<file path="config.mk">
export PLATFORM = ihp-sg13g2
export DESIGN_NAME = spi_req_scheduler
export DESIGN_NICKNAME = d
export VERILOG_FILES = /design/src/rtl/spi_req_scheduler_pkg.sv /design/src/rtl/spi_req_scheduler_rr_arbiter.sv /design/src/rtl/spi_req_scheduler.sv
export SDC_FILE = /design/constraint.sdc
export NUM_CORES = 1
export LEC_CHECK = 0
export CORE_AREA = 18 18 91 122
export CTS_CLUSTER_DIAMETER = 40
export DETAILED_ROUTE_END_ITERATION = 16
export DIE_AREA = 0 0 109 140
export DONT_BUFFER_PORTS = 1
export PLACE_DENSITY_LB_ADDON = 0.3
export SLEW_MARGIN = 20
export SYNTH_ARGS = -nofsm -noshare
export SYNTH_HDL_FRONTEND = slang
export SYNTH_SLANG_ARGS = --single-unit
</file>
<file path="constraint.sdc">
create_clock -name clk -period 1.3 [get_ports clk]
set_input_delay 0.13 -clock clk [delete_from_list [all_inputs] [get_ports clk]]
set_output_delay 0.13 -clock clk [all_outputs]
set_load 0.02 [all_outputs]
</file>
<file path="src/rtl/spi_req_scheduler_pkg.sv">
// Shared definitions for the SPI request scheduler.
//   state_t      : scheduler FSM states
//   SS_IDLE      : all-ones "no slave selected" code (sliced to SSW by users)
//   TOUT_DEFAULT : default number of cycles allowed for spi_done to arrive
package spi_req_scheduler_pkg;

  typedef enum logic [2:0] {
    ST_IDLE,
    ST_SETUP,
    ST_START,
    ST_WAIT,
    ST_DONE
  } state_t;

  localparam int SS_MAXW = 8;
  localparam logic [SS_MAXW-1:0] SS_IDLE = '1;

  localparam int TOUT_DEFAULT = 255;

endpackage

</file>
<file path="src/rtl/spi_req_scheduler_rr_arbiter.sv">
// Combinational round-robin pick.
//   req   : request vector
//   ptr   : index that has highest priority this round
//   gnt   : one-hot grant of the winner (all zero when no request)
//   idx   : index of the winner
//   found : at least one request is set
module rr_arbiter #(
  parameter int NREQ = 3,
  parameter int IDW  = 2
) (
  input  logic [NREQ-1:0] req,
  input  logic [IDW-1:0]  ptr,
  output logic [NREQ-1:0] gnt,
  output logic [IDW-1:0]  idx,
  output logic            found
);

  logic [2*NREQ-1:0] req_dbl;
  logic [NREQ-1:0]   req_rot;
  int                pos;

  // Rotate so that bit 0 of req_rot is requester ptr; doubling gives wrap-around.
  assign req_dbl = {req, req};
  assign req_rot = NREQ'(req_dbl >> ptr);

  always_comb begin
    found = 1'b0;
    idx   = '0;
    gnt   = '0;
    pos   = 0;
    for (int i = 0; i < NREQ; i++) begin
      if (!found && req_rot[i]) begin
        found = 1'b1;
        pos   = int'(ptr) + i;
        if (pos >= NREQ) pos = pos - NREQ;
      end
    end
    if (found) begin
      idx = IDW'(pos);
      gnt = NREQ'(1) << pos;
    end
  end

endmodule

</file>
<file path="src/rtl/spi_req_scheduler.sv">
// Shares one SPI master between NREQ requesters by round-robin.
// A granted requester gets its slave select and command byte driven, a single
// en_spi start pulse, and then either its received byte (rsp_valid) or a
// timeout indication (tout_err) if spi_done never rises.
//   clk, rst          : clock, asynchronous active-high reset
//   req/req_cmd/req_ss: per-requester level request, command byte, slave code
//   spi_done/spi_rx   : SPI master completion level and received byte
//   en_spi/spi_tx/SS  : start pulse, command byte and slave select to SPI
//   gnt/busy          : one-hot grant held per transaction, FSM not idle
//   rsp_valid/rsp_id/rsp_data/tout_err : completion report to requesters
module spi_req_scheduler
  import spi_req_scheduler_pkg::*;
#(
  parameter int NREQ     = 3,
  parameter int DATABITS = 8,
  parameter int SSW      = 2,
  parameter int TOUT     = TOUT_DEFAULT,
  parameter int IDW      = 2
) (
  input  logic                     clk,
  input  logic                     rst,
  input  logic [NREQ-1:0]          req,
  input  logic [NREQ*DATABITS-1:0] req_cmd,
  input  logic [NREQ*SSW-1:0]      req_ss,
  input  logic                     spi_done,
  input  logic [DATABITS-1:0]      spi_rx,
  output logic                     en_spi,
  output logic [DATABITS-1:0]      spi_tx,
  output logic [SSW-1:0]           SS,
  output logic [NREQ-1:0]          gnt,
  output logic                     busy,
  output logic                     rsp_valid,
  output logic [IDW-1:0]           rsp_id,
  output logic [DATABITS-1:0]      rsp_data,
  output logic                     tout_err
);

  localparam int CW = $clog2(TOUT + 1);

  state_t               state, state_n;
  logic [IDW-1:0]       ptr, ptr_n;
  logic [CW-1:0]        cnt, cnt_n;
  logic                 done_q;
  logic                 done_rise;

  logic                 en_spi_n, busy_n, rsp_valid_n, tout_err_n;
  logic [DATABITS-1:0]  spi_tx_n, rsp_data_n;
  logic [SSW-1:0]       ss_n;
  logic [NREQ-1:0]      gnt_n;
  logic [IDW-1:0]       rsp_id_n;

  logic [NREQ-1:0]      arb_gnt;
  logic [IDW-1:0]       arb_idx;
  logic                 arb_found;

  rr_arbiter #(.NREQ(NREQ), .IDW(IDW)) u_arb (
    .req   (req),
    .ptr   (ptr),
    .gnt   (arb_gnt),
    .idx   (arb_idx),
    .found (arb_found)
  );

  // A level already high when WAIT is entered must not count as completion.
  assign done_rise = spi_done & ~done_q;

  always_comb begin
    state_n     = state;
    ptr_n       = ptr;
    cnt_n       = cnt;
    en_spi_n    = 1'b0;
    spi_tx_n    = spi_tx;
    ss_n        = SS;
    gnt_n       = gnt;
    busy_n      = busy;
    rsp_valid_n = 1'b0;
    rsp_id_n    = rsp_id;
    rsp_data_n  = rsp_data;
    tout_err_n  = 1'b0;
    case (state)
      ST_IDLE: begin
        if (arb_found) begin
          gnt_n    = arb_gnt;
          ss_n     = req_ss[int'(arb_idx)*SSW +: SSW];
          spi_tx_n = req_cmd[int'(arb_idx)*DATABITS +: DATABITS];
          rsp_id_n = arb_idx;
          busy_n   = 1'b1;
          state_n  = ST_SETUP;
        end
      end
      ST_SETUP: begin
        // Counter measures cycles since the start pulse, starting at it.
        en_spi_n = 1'b1;
        cnt_n    = '0;
        state_n  = ST_START;
      end
      ST_START: begin
        cnt_n   = cnt + 1'b1;
        state_n = ST_WAIT;
      end
      ST_WAIT: begin
        // Completion has priority over an expiry in the same cycle.
        if (done_rise) begin
          rsp_data_n  = spi_rx;
          rsp_valid_n = 1'b1;
          state_n     = ST_DONE;
        end else if (cnt >= CW'(TOUT - 1)) begin
          tout_err_n = 1'b1;
          state_n    = ST_DONE;
        end else begin
          cnt_n = cnt + 1'b1;
        end
      end
      ST_DONE: begin
        gnt_n   = '0;
        ss_n    = SS_IDLE[SSW-1:0];
        busy_n  = 1'b0;
        ptr_n   = (int'(rsp_id) == NREQ - 1) ? '0 : rsp_id + 1'b1;
        state_n = ST_IDLE;
      end
      default: state_n = ST_IDLE;
    endcase
  end

  always_ff @(posedge clk or posedge rst) begin
    if (rst) begin
      state     <= ST_IDLE;
      ptr       <= '0;
      cnt       <= '0;
      done_q    <= 1'b0;
      en_spi    <= 1'b0;
      spi_tx    <= '0;
      SS        <= SS_IDLE[SSW-1:0];
      gnt       <= '0;
      busy      <= 1'b0;
      rsp_valid <= 1'b0;
      rsp_id    <= '0;
      rsp_data  <= '0;
      tout_err  <= 1'b0;
    end else begin
      state     <= state_n;
      ptr       <= ptr_n;
      cnt       <= cnt_n;
      done_q    <= spi_done;
      en_spi    <= en_spi_n;
      spi_tx    <= spi_tx_n;
      SS        <= ss_n;
      gnt       <= gnt_n;
      busy      <= busy_n;
      rsp_valid <= rsp_valid_n;
      rsp_id    <= rsp_id_n;
      rsp_data  <= rsp_data_n;
      tout_err  <= tout_err_n;
    end
  end

endmodule

</file>
<file path="ihp-sg13g2_excerpts/config.mk">
# From ihp-sg13g2/config.mk (excerpt)
# The design's config.mk overrides what is set with ?=.
export DONT_USE_CELLS += \
sg13g2_lgcp_1 \
sg13g2_sighold \
sg13g2_slgcp_1 \
sg13g2_dfrbp_2
export IO_PLACER_V ?= Metal2
export IO_PLACER_H ?= Metal3
export CORE_MARGIN ?= 17.5
export PLACE_DENSITY ?= 0.65
export MIN_ROUTING_LAYER    ?= Metal2
export MAX_ROUTING_LAYER    ?= Metal5
</file>
<file path="ihp-sg13g2_excerpts/tech.lef">
# From ihp-sg13g2/lef/sg13g2_tech.lef (excerpt)
LAYER Metal1
  TYPE ROUTING ;
  DIRECTION HORIZONTAL ;
  PITCH 0.42 ;
  WIDTH 0.16 ;
END Metal1
LAYER Metal2
  TYPE ROUTING ;
  DIRECTION VERTICAL ;
  PITCH 0.48 ;
  WIDTH 0.20 ;
END Metal2
LAYER Metal3
  TYPE ROUTING ;
  DIRECTION HORIZONTAL ;
  PITCH 0.42 ;
  WIDTH 0.20 ;
END Metal3
LAYER Metal4
  TYPE ROUTING ;
  DIRECTION VERTICAL ;
  PITCH 0.48 ;
  WIDTH 0.20 ;
END Metal4
LAYER Metal5
  TYPE ROUTING ;
  DIRECTION HORIZONTAL ;
  PITCH 0.42 ;
  WIDTH 0.20 ;
END Metal5
# From ihp-sg13g2/lef/sg13g2_stdcell.lef (excerpt)
SITE CoreSite
  CLASS CORE ;
  SIZE 0.48 BY 3.78 ;
END CoreSite
</file>
<file path="ihp-sg13g2_excerpts/setRC.tcl">
# From ihp-sg13g2/setRC.tcl (excerpt)
# Resistance in kohm and capacitance in pF, per um of wire. Final timing uses extracted values instead.
set_layer_rc -layer Metal2 -resistance 2.53519E-03 -capacitance 1.69121E-04
set_layer_rc -layer Metal3 -resistance 1.54329E-03 -capacitance 1.82832E-04
set_layer_rc -layer Metal4 -resistance 6.31424E-04 -capacitance 1.66454E-04
set_layer_rc -layer Metal5 -resistance 6.84051E-04 -capacitance 8.57431E-05
set_wire_rc -signal -resistance 2.07259E-03 -capacitance 1.73072E-04
set_wire_rc -clock -resistance 2.48603E-03 -capacitance 1.44812E-04
</file>
<file path="ihp-sg13g2_excerpts/cells.lib">
/* Parts of the Liberty data used for synthesis and timing (excerpt, values as in the source).
   Cells: for some kinds of gate, the type with the most instances after synthesis (run 1). It also
   covers part of the worst setup path after layout (run 1). Some of that path's arcs have their
   delay table, with only the index points near the path's slews and loads. Where several tables fit
   an arc's edges, the slowest sets its delay; tables that set no delay on this path are left out.
   Everything else is left out. */
/* ihp-sg13g2/lib/sg13g2_stdcell_typ_1p20V_25C.lib */
library (sg13g2_stdcell_typ_1p20V_25C) {
  delay_model : table_lookup;
  capacitive_load_unit (1,pf);
  leakage_power_unit : "1pW";
  time_unit : "1ns";
  voltage_unit : "1V";
  nom_temperature : 25;
  nom_voltage : 1.2;
  operating_conditions (sg13g2_stdcell_typ_1p20V_25C) {
    process : 1;
    temperature : 25;
    voltage : 1.2;
  }
  lu_table_template (TIMING_DELAY_7x7ds1) {
    variable_1 : input_net_transition;
    variable_2 : total_output_net_capacitance;
  }
  cell (sg13g2_a21o_1) {
    area : 12.7008;
    cell_leakage_power : 158.296;
    pin (X) {
      direction : "output";
      function : "((A1*A2)+B1)";
    }
    pin (A1) {
      direction : "input";
      capacitance : 0.00271758;
    }
    pin (A2) {
      direction : "input";
      capacitance : 0.00280734;
    }
    pin (B1) {
      direction : "input";
      capacitance : 0.00263163;
    }
  }
  cell (sg13g2_a221oi_1) {
    area : 14.5152;
    pin (Y) {
      direction : "output";
      function : "!((A1*A2)+(B1*B2)+C1)";
      timing () {
        related_pin : "C1";
        timing_sense : negative_unate;
        timing_type : combinational;
        when : "(!A1 * !A2 * B1 * !B2)";
        cell_rise (TIMING_DELAY_7x7ds1) {
          index_1 ("0.174, 0.3294");
          index_2 ("0.001, 0.0234");
          values ( \
            "0.109292, 0.292247", \
            "0.137198, 0.353747" \
          );
        }
      }
    }
    pin (A1) {
      direction : "input";
      capacitance : 0.00296655;
    }
    pin (A2) {
      direction : "input";
      capacitance : 0.00300247;
    }
    pin (B1) {
      direction : "input";
      capacitance : 0.00292453;
    }
    pin (B2) {
      direction : "input";
      capacitance : 0.00302059;
    }
    pin (C1) {
      direction : "input";
      capacitance : 0.0028559;
    }
  }
  cell (sg13g2_buf_2) {
    area : 9.072;
    pin (X) {
      direction : "output";
      function : "A";
      timing () {
        related_pin : "A";
        timing_sense : positive_unate;
        timing_type : combinational;
        cell_rise (TIMING_DELAY_7x7ds1) {
          index_1 ("0.0966, 0.174, 0.3294");
          index_2 ("0.001, 0.0468, 0.078");
          values ( \
            "0.0935084, 0.164723, 0.20844", \
            "0.117733, 0.190429, 0.234213", \
            "0.152792, 0.229717, 0.272788" \
          );
        }
      }
    }
    pin (A) {
      direction : "input";
      capacitance : 0.00261926;
    }
  }
  cell (sg13g2_dfrbpq_1) {
    area : 48.9888;
    cell_leakage_power : 510.516;
    pin (Q) {
      direction : "output";
      function : "IQ";
      timing () {
        related_pin : "CLK";
        timing_sense : non_unate;
        timing_type : rising_edge;
        cell_rise (TIMING_DELAY_7x7ds1) {
          index_1 ("0.0186, 0.0966, 0.174");
          index_2 ("0.001, 0.0234, 0.039, 0.0648");
          values ( \
            "0.156312, 0.221556, 0.264872, 0.336742", \
            "0.193883, 0.259702, 0.303134, 0.374646", \
            "0.219552, 0.28525, 0.328671, 0.400172" \
          );
        }
      }
    }
    pin (CLK) {
      direction : "input";
      capacitance : 0.00276968;
    }
    pin (D) {
      direction : "input";
      capacitance : 0.00141962;
    }
    pin (RESET_B) {
      direction : "input";
      capacitance : 0.00508666;
    }
    ff (IQ,IQN) {
      clear : "RESET_B'";
      clocked_on : "CLK";
      next_state : "D";
    }
  }
  cell (sg13g2_inv_1) {
    area : 5.4432;
    pin (Y) {
      direction : "output";
      function : "!(A)";
      timing () {
        related_pin : "A";
        timing_sense : negative_unate;
        timing_type : combinational;
        cell_fall (TIMING_DELAY_7x7ds1) {
          index_1 ("0.0186, 0.0966, 0.174");
          index_2 ("0.001, 0.0234");
          values ( \
            "0.0198838, 0.0721482", \
            "0.0396842, 0.11785", \
            "0.0504068, 0.151895" \
          );
        }
      }
    }
    pin (A) {
      direction : "input";
      capacitance : 0.00286745;
    }
  }
  cell (sg13g2_mux2_1) {
    area : 18.144;
    cell_leakage_power : 246.339;
    pin (X) {
      direction : "output";
      function : "(!S*A0)+(S*A1)";
      timing () {
        related_pin : "S";
        timing_sense : negative_unate;
        timing_type : combinational;
        when : "(A0 * !A1)";
        cell_fall (TIMING_DELAY_7x7ds1) {
          index_1 ("0.0186, 0.0966");
          index_2 ("0.001, 0.0234");
          values ( \
            "0.138607, 0.204684", \
            "0.171992, 0.237997" \
          );
        }
      }
    }
    pin (A0) {
      direction : "input";
      capacitance : 0.00278055;
    }
    pin (A1) {
      direction : "input";
      capacitance : 0.00288461;
    }
    pin (S) {
      direction : "input";
      capacitance : 0.00505031;
    }
  }
  cell (sg13g2_nand2_1) {
    area : 7.2576;
    cell_leakage_power : 81.2456;
    pin (Y) {
      direction : "output";
      function : "!(A*B)";
    }
    pin (A) {
      direction : "input";
      capacitance : 0.00288593;
    }
    pin (B) {
      direction : "input";
      capacitance : 0.00297812;
    }
  }
  cell (sg13g2_nand3b_1) {
    area : 12.7008;
    pin (Y) {
      direction : "output";
      function : "!(!A_N*B*C)";
      timing () {
        related_pin : "C";
        timing_sense : negative_unate;
        timing_type : combinational;
        cell_fall (TIMING_DELAY_7x7ds1) {
          index_1 ("0.0186, 0.0966, 0.174");
          index_2 ("0.001, 0.0234");
          values ( \
            "0.0602347, 0.196311", \
            "0.0852217, 0.226951", \
            "0.10193, 0.253028" \
          );
        }
      }
    }
    pin (A_N) {
      direction : "input";
      capacitance : 0.00222256;
    }
    pin (B) {
      direction : "input";
      capacitance : 0.00297309;
    }
    pin (C) {
      direction : "input";
      capacitance : 0.00298984;
    }
  }
  cell (sg13g2_o21ai_1) {
    area : 9.072;
    cell_leakage_power : 126.64;
    pin (Y) {
      direction : "output";
      function : "!((A1+A2)*B1)";
    }
    pin (A1) {
      direction : "input";
      capacitance : 0.00337155;
    }
    pin (A2) {
      direction : "input";
      capacitance : 0.0033406;
    }
    pin (B1) {
      direction : "input";
      capacitance : 0.00320963;
    }
  }
}
</file>
Use of the excerpt's cells after synthesis (run 1)

Instances and area:

| cell type                     | number | area of all instances (µm²) |
|---|---|---|
| dfrbpq_1                      | 41     | 2008.5 |
| o21ai_1                       | 24     | 217.7 |
| nand2_1                       | 22     | 159.7 |
| mux2_1                        | 17     | 308.4 |
| a21o_1                        | 13     | 165.1 |
| inv_1                         | 13     | 70.8 |
| a221oi_1                      | 4      | 58.1 |
| nand3b_1                      | 1      | 12.7 |
| types not in the excerpt (15) | 65     | 640.4 |
| total                         | 200    | 3641.4 |

Cell delays on the worst setup path of the routed design (run 1)

With extracted wires. A load is pins plus wire; the timer also models wire resistance, so a delay can differ from the table's value at that load.

Path type: register to register
Clock arrival at the launching flip-flop: 0.2213 ns

Arc by arc:

| cell type | arc      | edge in and out | wire delay to the input (ns) | input transition (ns) | fanout | load capacitance (pF) | cell delay (ns) |
|---|---|---|---|---|---|---|---|
| dfrbpq_1  | CLK to Q | rise to rise    | 0.0000                       | 0.0421                | 7      | 0.0326                | 0.2586 |
| nand3b_1  | C to Y   | rise to fall    | 0.0003                       | 0.1377                | 5      | 0.0204                | 0.2210 |
| a221oi_1  | C1 to Y  | fall to rise    | 0.0002                       | 0.1938                | 2      | 0.0076                | 0.1683 |
| buf_2     | A to X   | rise to rise    | 0.0001                       | 0.1602                | 4      | 0.0191                | 0.1419 |
| mux2_1    | S to X   | rise to fall    | 0.0002                       | 0.0531                | 1      | 0.0054                | 0.1664 |
| a221oi_1  | B1 to Y  | fall to rise    | 0.0001                       | 0.0416                | 1      | 0.0040                | 0.1301 |
| inv_1     | A to Y   | rise to fall    | 0.0000                       | 0.1195                | 1      | 0.0022                | 0.0474 |

Data arrival time: 1.3558 ns
Data required time: 1.4110 ns
Slack: 0.0552 ns

==> results of run 1 <==
-- state kept, by name, summed over array words and instances (netlist names) --
name	flops
rsp_valid	1
rsp_data	8
gnt	3
SS	2
en_spi	1
rsp_id	2
cnt	8
tout_err	1
state	3
spi_tx	8
ptr	2
done_q	1
busy	1
-- critical path: cells and delay by family (launching register included) --
| family | cells | cell delay, ps |
|---|---|---|
| and+or+nand+nor | 1 | 220 |
| AOI/OAI and AO/OA | 2 | 300 |
| muxes | 1 | 170 |
| buffers and inverters | 2 | 190 |
| DFF | 1 | 260 |
-- path summary, 6_finish.rpt --
check / startpoint / endpoint
worst max-delay path: state[0] / cnt[0]
worst min-delay path: spi_rx[1] / rsp_data[1]
worst max register to register: state[0] / cnt[0]
worst min register to register: cnt[7] / cnt[7]
max in group asynchronous: rst / spi_tx[0]
min in group asynchronous: rst / rsp_data[2]
-- logic make-up (layout without fill, tap and decap cells) --
| family | Yosys count | count (layout) | synth area share |
|---|---|---|---|
| AO/OA/AOI/OAI | 53 | 53 | 0.152 |
| buffers and inverters | 21 | 55 | 0.0443 |
| flip-flops | 41 | 41 | 0.552 |
| AND/OR/NAND/NOR | 65 | 65 | 0.155 |
| XOR/XNOR | 3 | 3 | 0.0120 |
| multiplexers | 17 | 17 | 0.0847 |
-- routing by layer --
metal,GRT usage,part of all wire,vias to the layer above
Metal1,-,-,790
Metal2,0.198,0.56,740
Metal3,0.0904,0.41,52
Metal4,0,0.030,0
Metal5,0,0,-
-- synth_stat cells --
| cell type | count | area (µm²) |
|---|---|---|
| xnor2_1 | 3 | 43.5 |
| nand3_1 | 2 | 18.1 |
| a21o_1 | 13 | 165 |
| inv_1 | 13 | 70.8 |
| and3_1 | 4 | 50.8 |
| nor2_1 | 12 | 87.1 |
| buf_1 | 6 | 43.5 |
| buf_8 | 2 | 47.2 |
| a21oi_1 | 10 | 90.7 |
| mux2_1 | 17 | 308 |
| a221oi_1 | 4 | 58.1 |
| and4_1 | 1 | 14.5 |
| nor3_1 | 7 | 63.5 |
| nand3b_1 | 1 | 12.7 |
| or3_1 | 4 | 50.8 |
| o21ai_1 | 24 | 218 |
| nand2_1 | 22 | 160 |
| a22oi_1 | 2 | 21.7 |
| dfrbpq_1 | 41 | 2010 |
| and2_1 | 2 | 18.1 |
| nand2b_1 | 5 | 45.4 |
| or2_1 | 1 | 9.07 |
| nor2b_1 | 4 | 36.3 |
-- report_power, final --
group,internal [mW],switching [mW]
clock network,0.270,0.287
logic,0.466,0.531
registers,2.38,0.442
-- layout make-up --
cell class | count | area share
clock inverters | 7 | 0.00968
repair buffers | 26 | 0.0530
clock buffers | 9 | 0.0332
flip-flops and latches | 41 | 0.511
multi-input cells | 138 | 0.376
inverters | 13 | 0.0180
-- metrics by stage --
step / cell area, µm² / hold slack, ps / util / power [mW]
CTS: 3910 / 21.9 / 0.529 / 4.37
global route: 3940 / 4.71 / 0.532 / 4.63
detailed placement: 3720 / 164 / 0.504 / 3.81
global placement: 3720 / 164 / 0.504 / 3.74
floorplan: 3640 / 162 / - / 3.53
finish: 3940 / 32.2 / 0.532 / 4.37
-- repair_timing --
item,CTS,global route
hold buffers,1,0
gates resized for setup,0,4
setup endpoints to repair,0,14
endpoints found under the hold margin,1,0
setup buffers,0,1
==> impl_results.md, run 1 <==
* Fin. max-slew vios at 0
* Setup_tns at 0 ps
* Initial drt markers at 98
* # diodes at 0
* Setup WS post-layout at 55.2 ps
* Die ar. at 15300 µm²
* Critical Path AT at 1360 ps
* Pre-Repair DR Iteration Count at 4
* Syn. warnings at 1
* Post-synth net total at 244
* GRT Total Usage at 0.0682
* Largest net degree at the start of global routing at 9
* FF+latch area at 2010 µm²
* Max-fanout violation count at 0
* Number of port buffers at 0
* Max-cap violation count at 0
* Register bit total from synthesis at 41
* Worst Skew at about 5 ps
* Synthesis-to-layout area growth at 8.12%
* Commonest non-fill, non-tap cell in the layout: dfrbpq_1
* Setup violations, final at 0
* Vias in the first global route at about 1600
* Most frequent cells in the layout: dfrbpq_1, o21ai_1, nand2_1, buf_1, inv_1
* Synthesized area per cell at 18.2 µm²
* Initial antenna violation count at 0
* N_taps at 0
* CTS HTree Levels at 3
* Final Cycle Share at 0.958
* Non-Filler Instances at ~230
* Clock Path Buffers at 2
* Mapped Area at 3640 µm²
* Setup WS pre-CTS at 53.4 ps
* Vias/cell at 6.76
* Antenna Violating Nets Remaining at 0
* Area of the multi-input gates at 1480 µm²
* Post-DP HPWL at 5700 µm
* Vias at 1582
* Hold path cells at 1
* VDD IR max at 14.4 mV
* Die Span Y at 140 µm
* Share of cells above drive strength 1 at 0.0598
* Final #Nets at 273
* Io pins at 71
* Crit start category: flip-flop
* Placed cells at ~220
* Initial core utilization at 0.492
* Register clock-pin slew on the reported worst setup and hold paths at 40 ps
* Metal4 routed WL at around 220 µm
* Post-Route WL at 7140 µm
* RePlAce Congestion at approximately 0.55
* Peak Freq at around 0.80 GHz
* Setup crit end kind: flip-flop
* Most Frequent Cell on Critical Path: a221oi_1
* Total congestion overflow at 0
* Reg2Reg Setup Slack at 60 ps
* Critical path's largest stage delay at 260 ps
* Slew @ Worst Pin at around 340 ps
* Pwr Density at 1110 nW/µm²
* Num rows at 27
* Metal3 Wirelength at between 2000 and 3000 µm
* CTS Root Cell: buf_4
* Filler cells at 423
* First-pass GRT wire length at 11100 µm
* Hold Crit Class: input port to flip-flop
* Clock sink count at 41
* CTS tree: built
* Status: finished, final reports clean
* Worst-path fanout max at 7
* RSZ-0062 raised after global routing: yes
* Leakage at 231 nW
* Netlist cell types at 23
* Shortest period the worst path allows at 1240 ps
* Max_slew headroom at 0.863
* Die Width at 109 µm
* Worst-path cell chain: nand3b_1, a221oi_1, buf_2, mux2_1, a221oi_1, inv_1
* Core Region at 7400 µm²
* Routed wire per std cell at just over 30 µm
* Worst skew pair latency at 230 ps
* Sequential area share after synthesis at 0.552
* WP data required at 1410 ps
* Drt drc at 0
* Endpoints failing hold at 0
* Crit path max-delay cell type: dfrbpq_1
* Worst Reg-to-Reg Cells at 6
* Synth Instances at 200
* CTS Buf Count at 9
* Metal2 Wirelength at slightly above 4000 µm
* Crit Path Class: flip-flop to flip-flop
(Power assumes the default switching activity.)
==> inputs of run 2 (changes only) <==
Settings changed: CELL_PAD_IN_SITES_DETAIL_PLACEMENT from default to 1, CELL_PAD_IN_SITES_GLOBAL_PLACEMENT from default to 2, CORE_AREA 18 18 91 122 to 18 18 100 135, DIE_AREA 0 0 109 140 to 0 0 118 153, PLACE_DENSITY_LB_ADDON 0.3 to 0.1.
==> run 2 against run 1 <==
- critical path depth unchanged
- flip-flop and latch count unchanged
- clock skew about the same
- core utilization decreased by 10 points
- design area increased by 0.97%
- cell count unchanged
==> impl_results.md, run 2 (synthesis gave the netlist of run 1 again) <==
* Initial core utilization at 0.394
* Filler cells at 642
* Status: finished, final reports clean
* N_taps at 0
* Hold Crit Class: input port to flip-flop
* RePlAce Congestion at 0.499
* Setup_tns at 0 ps
* Setup violations, final at 0
* Register clock-pin slew on the reported worst setup and hold paths at 40 ps
* Most frequent cells in the layout: dfrbpq_1, o21ai_1, nand2_1
* Worst-path fanout max at 8
* Total chip power at roughly 4.4 mW
* Setup crit end kind: flip-flop
* FF+latch area at between 2000 and 2500 µm²
* Clock Path Buffers at 2
* Leakage at between 300 and 400 nW
* Most Frequent Cell on Critical Path: o21ai_1
* Synthesis-to-layout area growth at 9.17%
* Die ar. at around 18000 µm²
* VDD IR max at between 5 and 6 mV
* Final Cycle Share at 0.928
* Area of the multi-input gates at 1480 µm²
* Crit path max-delay cell type: dfrbpq_1
* Antenna Violating Nets Remaining at 0
* Die Width at 118 µm
* Vias in the first global route at 1596
* Fin. max-slew vios at 0
* Vias/cell at 6.70
* RSZ-0062 raised after global routing: no
* Biggest regs: cnt: 8 flops, rsp_data: 8 flops, spi_tx: 8 flops
* Dpl cell area at 3750 µm²
* Initial antenna violation count at 0
* Vias at between 1500 and 2000
* CTS Root Cell: buf_4
* Largest net degree at the start of global routing at 9
* Critical Path AT at between 1000 and 1500 ps
* Post-Route WL at 8240 µm
* Final #Nets at ~270
* Initial drt markers at 67
* Worst Skew at around 5.2 ps
* Design Area, Final at 3980 µm²
* Commonest non-fill, non-tap cell in the layout: dfrbpq_1
* CTS tree: built
* # diodes at 0
* Number of port buffers at 0
* Pwr Density at between 1000 and 1500 nW/µm²
* Share of cells above drive strength 1 at 0.0726
* Max-cap violation count at 0
* Io pins at 71
* CTS HTree Levels at 3
* Slew @ Worst Pin at 319 ps
* Routed wire per std cell at 35.2 µm
* GRT Total Usage at 0.0660
* Die Span Y at about 150 µm
* WP data required at 1410 ps
* Drt drc at 0
* Clock sink count at roughly 40
* Total congestion overflow at 0
* First-pass GRT wire length at 12700 µm
* Critical path's largest stage delay at 230 ps
* Worst-path cell chain: nor2b_1, o21ai_1, nand3_1, buf_2, a221oi_1, o21ai_1
* Worst skew pair latency at 230 ps
* Crit Path Class: flip-flop to flip-flop
* Shortest period the worst path allows at 1210 ps
* Crit start category: flip-flop
* Core Region at 9250 µm²
* Placed cells at 214
* Pre-Repair DR Iteration Count at 4
* Non-Filler Instances at approximately 230
* Max_slew headroom at 0.873
* Max-fanout violation count at 0
* Post-DP HPWL at 6670 µm
* Endpoints failing hold at 0
* CTS Buf Count at 9
* Num rows at 30
* Peak Freq at approximately 0.83 GHz
run 2: final cells by class:
class	instances	area share
sequential	41	0.505
clock inverter	7	0.00958
clock buffer	9	0.0329
inverter	13	0.0178
timing repair buffer	26	0.0625
multi-input combinational	138	0.372
run 2: where the power goes:
part	total [mW]	switching [mW]	internal (mW)
logic	1.07	0.589	0.484
clock network	0.572	0.301	0.271
registers	2.79	0.421	2.37
total	4.44	1.31	3.13
run 2: worst paths after layout:
path	slack [ps]	start	cells after the start	end
min reg2reg	310	cnt[7]	2	cnt[7]
max reg2reg	90	ptr[0]	6	spi_tx[7]
min in group asynchronous	230	rst	1	state[1]
max in group asynchronous	720	rst	3	rsp_data[5]
max	90	ptr[0]	6	spi_tx[7]
min	30	spi_rx[7]	1	rsp_data[7]
run 2: per-layer routing:
metal / GRT usage / routed length [µm] / up-vias
Metal5: 0 / 0 / -
Metal4: 0.00156 / 222 / 0
Metal3: 0.0859 / 3090 / 31
Metal2: 0.189 / 4930 / 742
Metal1: - / - / 795
run 2: stage by stage:
step	hold WS, ps	worst slack [ps]	utilization
global placement	163	134	0.405
floorplan	162	76.3	-
detailed placement	163	84.3	0.405
CTS	13.9	56.3	0.425
finish	31.0	93.4	0.430
global route	13.2	4.05	0.430
run 2: timing repair:
| item | 4_1_cts | 5_1_grt |
|---|---|---|
| setup buffers | 0 | 2 |
| setup endpoints to repair | 0 | 13 |
| resized for setup | 0 | 1 |
| endpoints found under the hold margin | 1 | 1 |
| hold buffers | 1 | 1 |
run 2: worst max-delay path, delay by kind of cell (launching register included):
kind,cells,cell delay (ps)
AO/OA/AOI/OAI,3,450
flip-flops,1,230
AND/OR/NAND/NOR,2,220
buffers and inverters,1,180
==> inputs of run 3 (changes only) <==
==> constraint.sdc (replaced) <==
create_clock -name clk -period 1.3 [get_ports clk]
set_input_delay 0.195 -clock clk [delete_from_list [all_inputs] [get_ports clk]]
set_output_delay 0.195 -clock clk [all_outputs]
set_load 0.02 [all_outputs]
==> run 3 against run 2 <==
- global-route usage decreased by 0.14 points
- via count down 1.8%
- cell count up 1.7%
- clock-buffer cell count did not move
- largest power group unchanged
- highest routed layer unchanged
==> impl_results.md, run 3 (synthesis gave the netlist of run 1 again) <==
* Number of buffers and inverters on the critical path at 2
* Critical Path AT at 1300 ps
* Die Span Y at 153 µm
* Worst Reg-to-Reg Cells at 7
* Initial antenna violation count at 0
* Max_slew headroom at 0.873
* Crit start category: flip-flop
* Setup violations, final at 0
* Register clock-pin slew on the reported worst setup and hold paths at 50 ps
* Fin. max-slew vios at 0
* Die Width at ~120 µm
* Status: finished, final reports clean
* Critical path's top delay family: simple AND/OR/NAND/NOR gates
* Max-cap violation count at 0
* Biggest regs: cnt: 8 flops, rsp_data: 8 flops, spi_tx: 8 flops
* Clock sink count at 41
* Worst hold start: spi_rx[5]
* Core Region at slightly above 9000 µm²
* Leakage at about 320 nW
* Total congestion overflow at 0
* Worst Hold End: rsp_data[5]
* CTS HTree Levels at 3
* Launching point of the worst reg2reg path: state[1]
* Vias in the first global route at 1604
* Crit Path Class: flip-flop to flip-flop
* Worst-path fanout max at 6
* WP data required at roughly 1400 ps
* Critical path's largest stage delay at about 200 ps
* Metal2 Wirelength at about 5100 µm
* VDD IR max at 4.96 mV
* Pre-Repair DR Iteration Count at 4
* Final Cycle Share at 0.917
* Clock Path Buffers at 2
* Synthesis-to-layout area growth at 9.02%
* Crit path max-delay cell type: dfrbpq_1
* Die ar. at between 15000 and 20000 µm²
* Most frequent cells in the layout: dfrbpq_1, o21ai_1, nand2_1, buf_1, inv_1
* Filler cells at between 600 and 700
* Pwr Density at 1120 nW/µm²
* Design Area, Final at 3970 µm²
* Commonest non-fill, non-tap cell in the layout: dfrbpq_1
* # diodes at 0
* Number of port buffers at 0
* Worst Skew at 8.72 ps
* Hold Crit Class: input port to flip-flop
* Setup WS post-layout at 108 ps
* Final #Nets at ~280
* Max-fanout violation count at 0
* Reg2reg end: cnt[3]
* First-pass GRT wire length at 12400 µm
* Shortest period the worst path allows at ~1200 ps
* CTS tree: built
* Metal3 Wirelength at 2980 µm
* N_taps at 0
* Initial drt markers at 41
* Post-DP HPWL at 6670 µm
* Share of cells above drive strength 1 at 0.0672
* Post-Route WL at 8190 µm
* Antenna Violating Nets Remaining at 0
* Slew @ Worst Pin at 320 ps
* Setup WS pre-CTS at 69.7 ps
* Highest routed layer: Metal4
* Worst skew pair latency at 230 ps
* Peak Freq at 0.839 GHz
* Reg2Reg Setup Slack at 110 ps
* Dpl cell area at 3740 µm²
* Largest net degree at the start of global routing at 9
* Vias/cell at 6.47
* Endpoints failing hold at 0
* Io pins at 71
* Drt drc at 0
* Setup crit end kind: flip-flop
* Worst-path cell chain: buf_1, xnor2_1, nor2_1, o21ai_1, buf_4, or3_1, a21oi_1
* GRT Total Usage at 0.0646
* Routed wire per std cell at 34.4 µm
* CTS Buf Count at 9
* Hold path cells at 1
* CTS Root Cell: buf_4
* Vias at roughly 1500
* Initial core utilization at 0.394
* RePlAce Congestion at about 0.50
* Num rows at 30
* Metal4 routed WL at 126 µm
==> run 3: cell count changes in the layout (fill, tap and decap cells not counted), sizes merged <==
cell,change
buf,+5
dlygate4sd3,-1
==> run 3: repair_timing <==
item / 4_1_cts / 5_1_grt
endpoints found under the setup margin: 0 / 7
setup buffers: 0 / 5
hold buffers: 1 / 0
resized for setup: 0 / 1
endpoints found under the hold margin: 1 / 0
==> run 3: area by class of cell <==
class,count,area [µm²],share of cell area
repair buffers,30,250,0.0631
clock buffers,9,131,0.0329
clock inverters,7,38.1,0.00960
multi-input cells,138,1470,0.371
flip-flops and latches,41,2010,0.506
inverters,13,70.8,0.0178
==> run 3: power breakdown <==
part           switching [mW]  internal, mW  total, mW
combinational           0.592         0.497       1.09
clock                   0.301         0.271      0.572
sequential              0.429          2.37       2.80
total                    1.32          3.14       4.46
==> run 3: worst max-delay path by stage <==
stage	to	from	cells after the start	slack, ps
after CTS	cnt[3]	cnt[6]	5	30
after floorplan	cnt[2]	state[2]	6	80
after global placement	spi_tx[7]	req[2]	6	130
final	cnt[3]	state[1]	7	110
after global routing	cnt[3]	state[0]	7	-4
after detailed placement	cnt[3]	cnt[6]	5	70
==> run 3: routing by layer <==
layer | up-vias | track usage
Metal1 | 799 | -
Metal2 | 724 | 0.188
Metal3 | 16 | 0.0821
Metal4 | 0 | 0.00156
Metal5 | - | 0
==> run 3: through the flow <==
stage,hold slack [ps],utilization,total power [mW],TNS [ps],instances
global route,59.9,0.429,4.72,-4.15,238
detailed placement,228,0.404,3.88,0,216
finish,89.4,0.429,4.46,0,238
CTS,78.4,0.424,4.45,0,233
floorplan,227,-,3.53,0,200
global placement,228,0.404,3.79,0,216
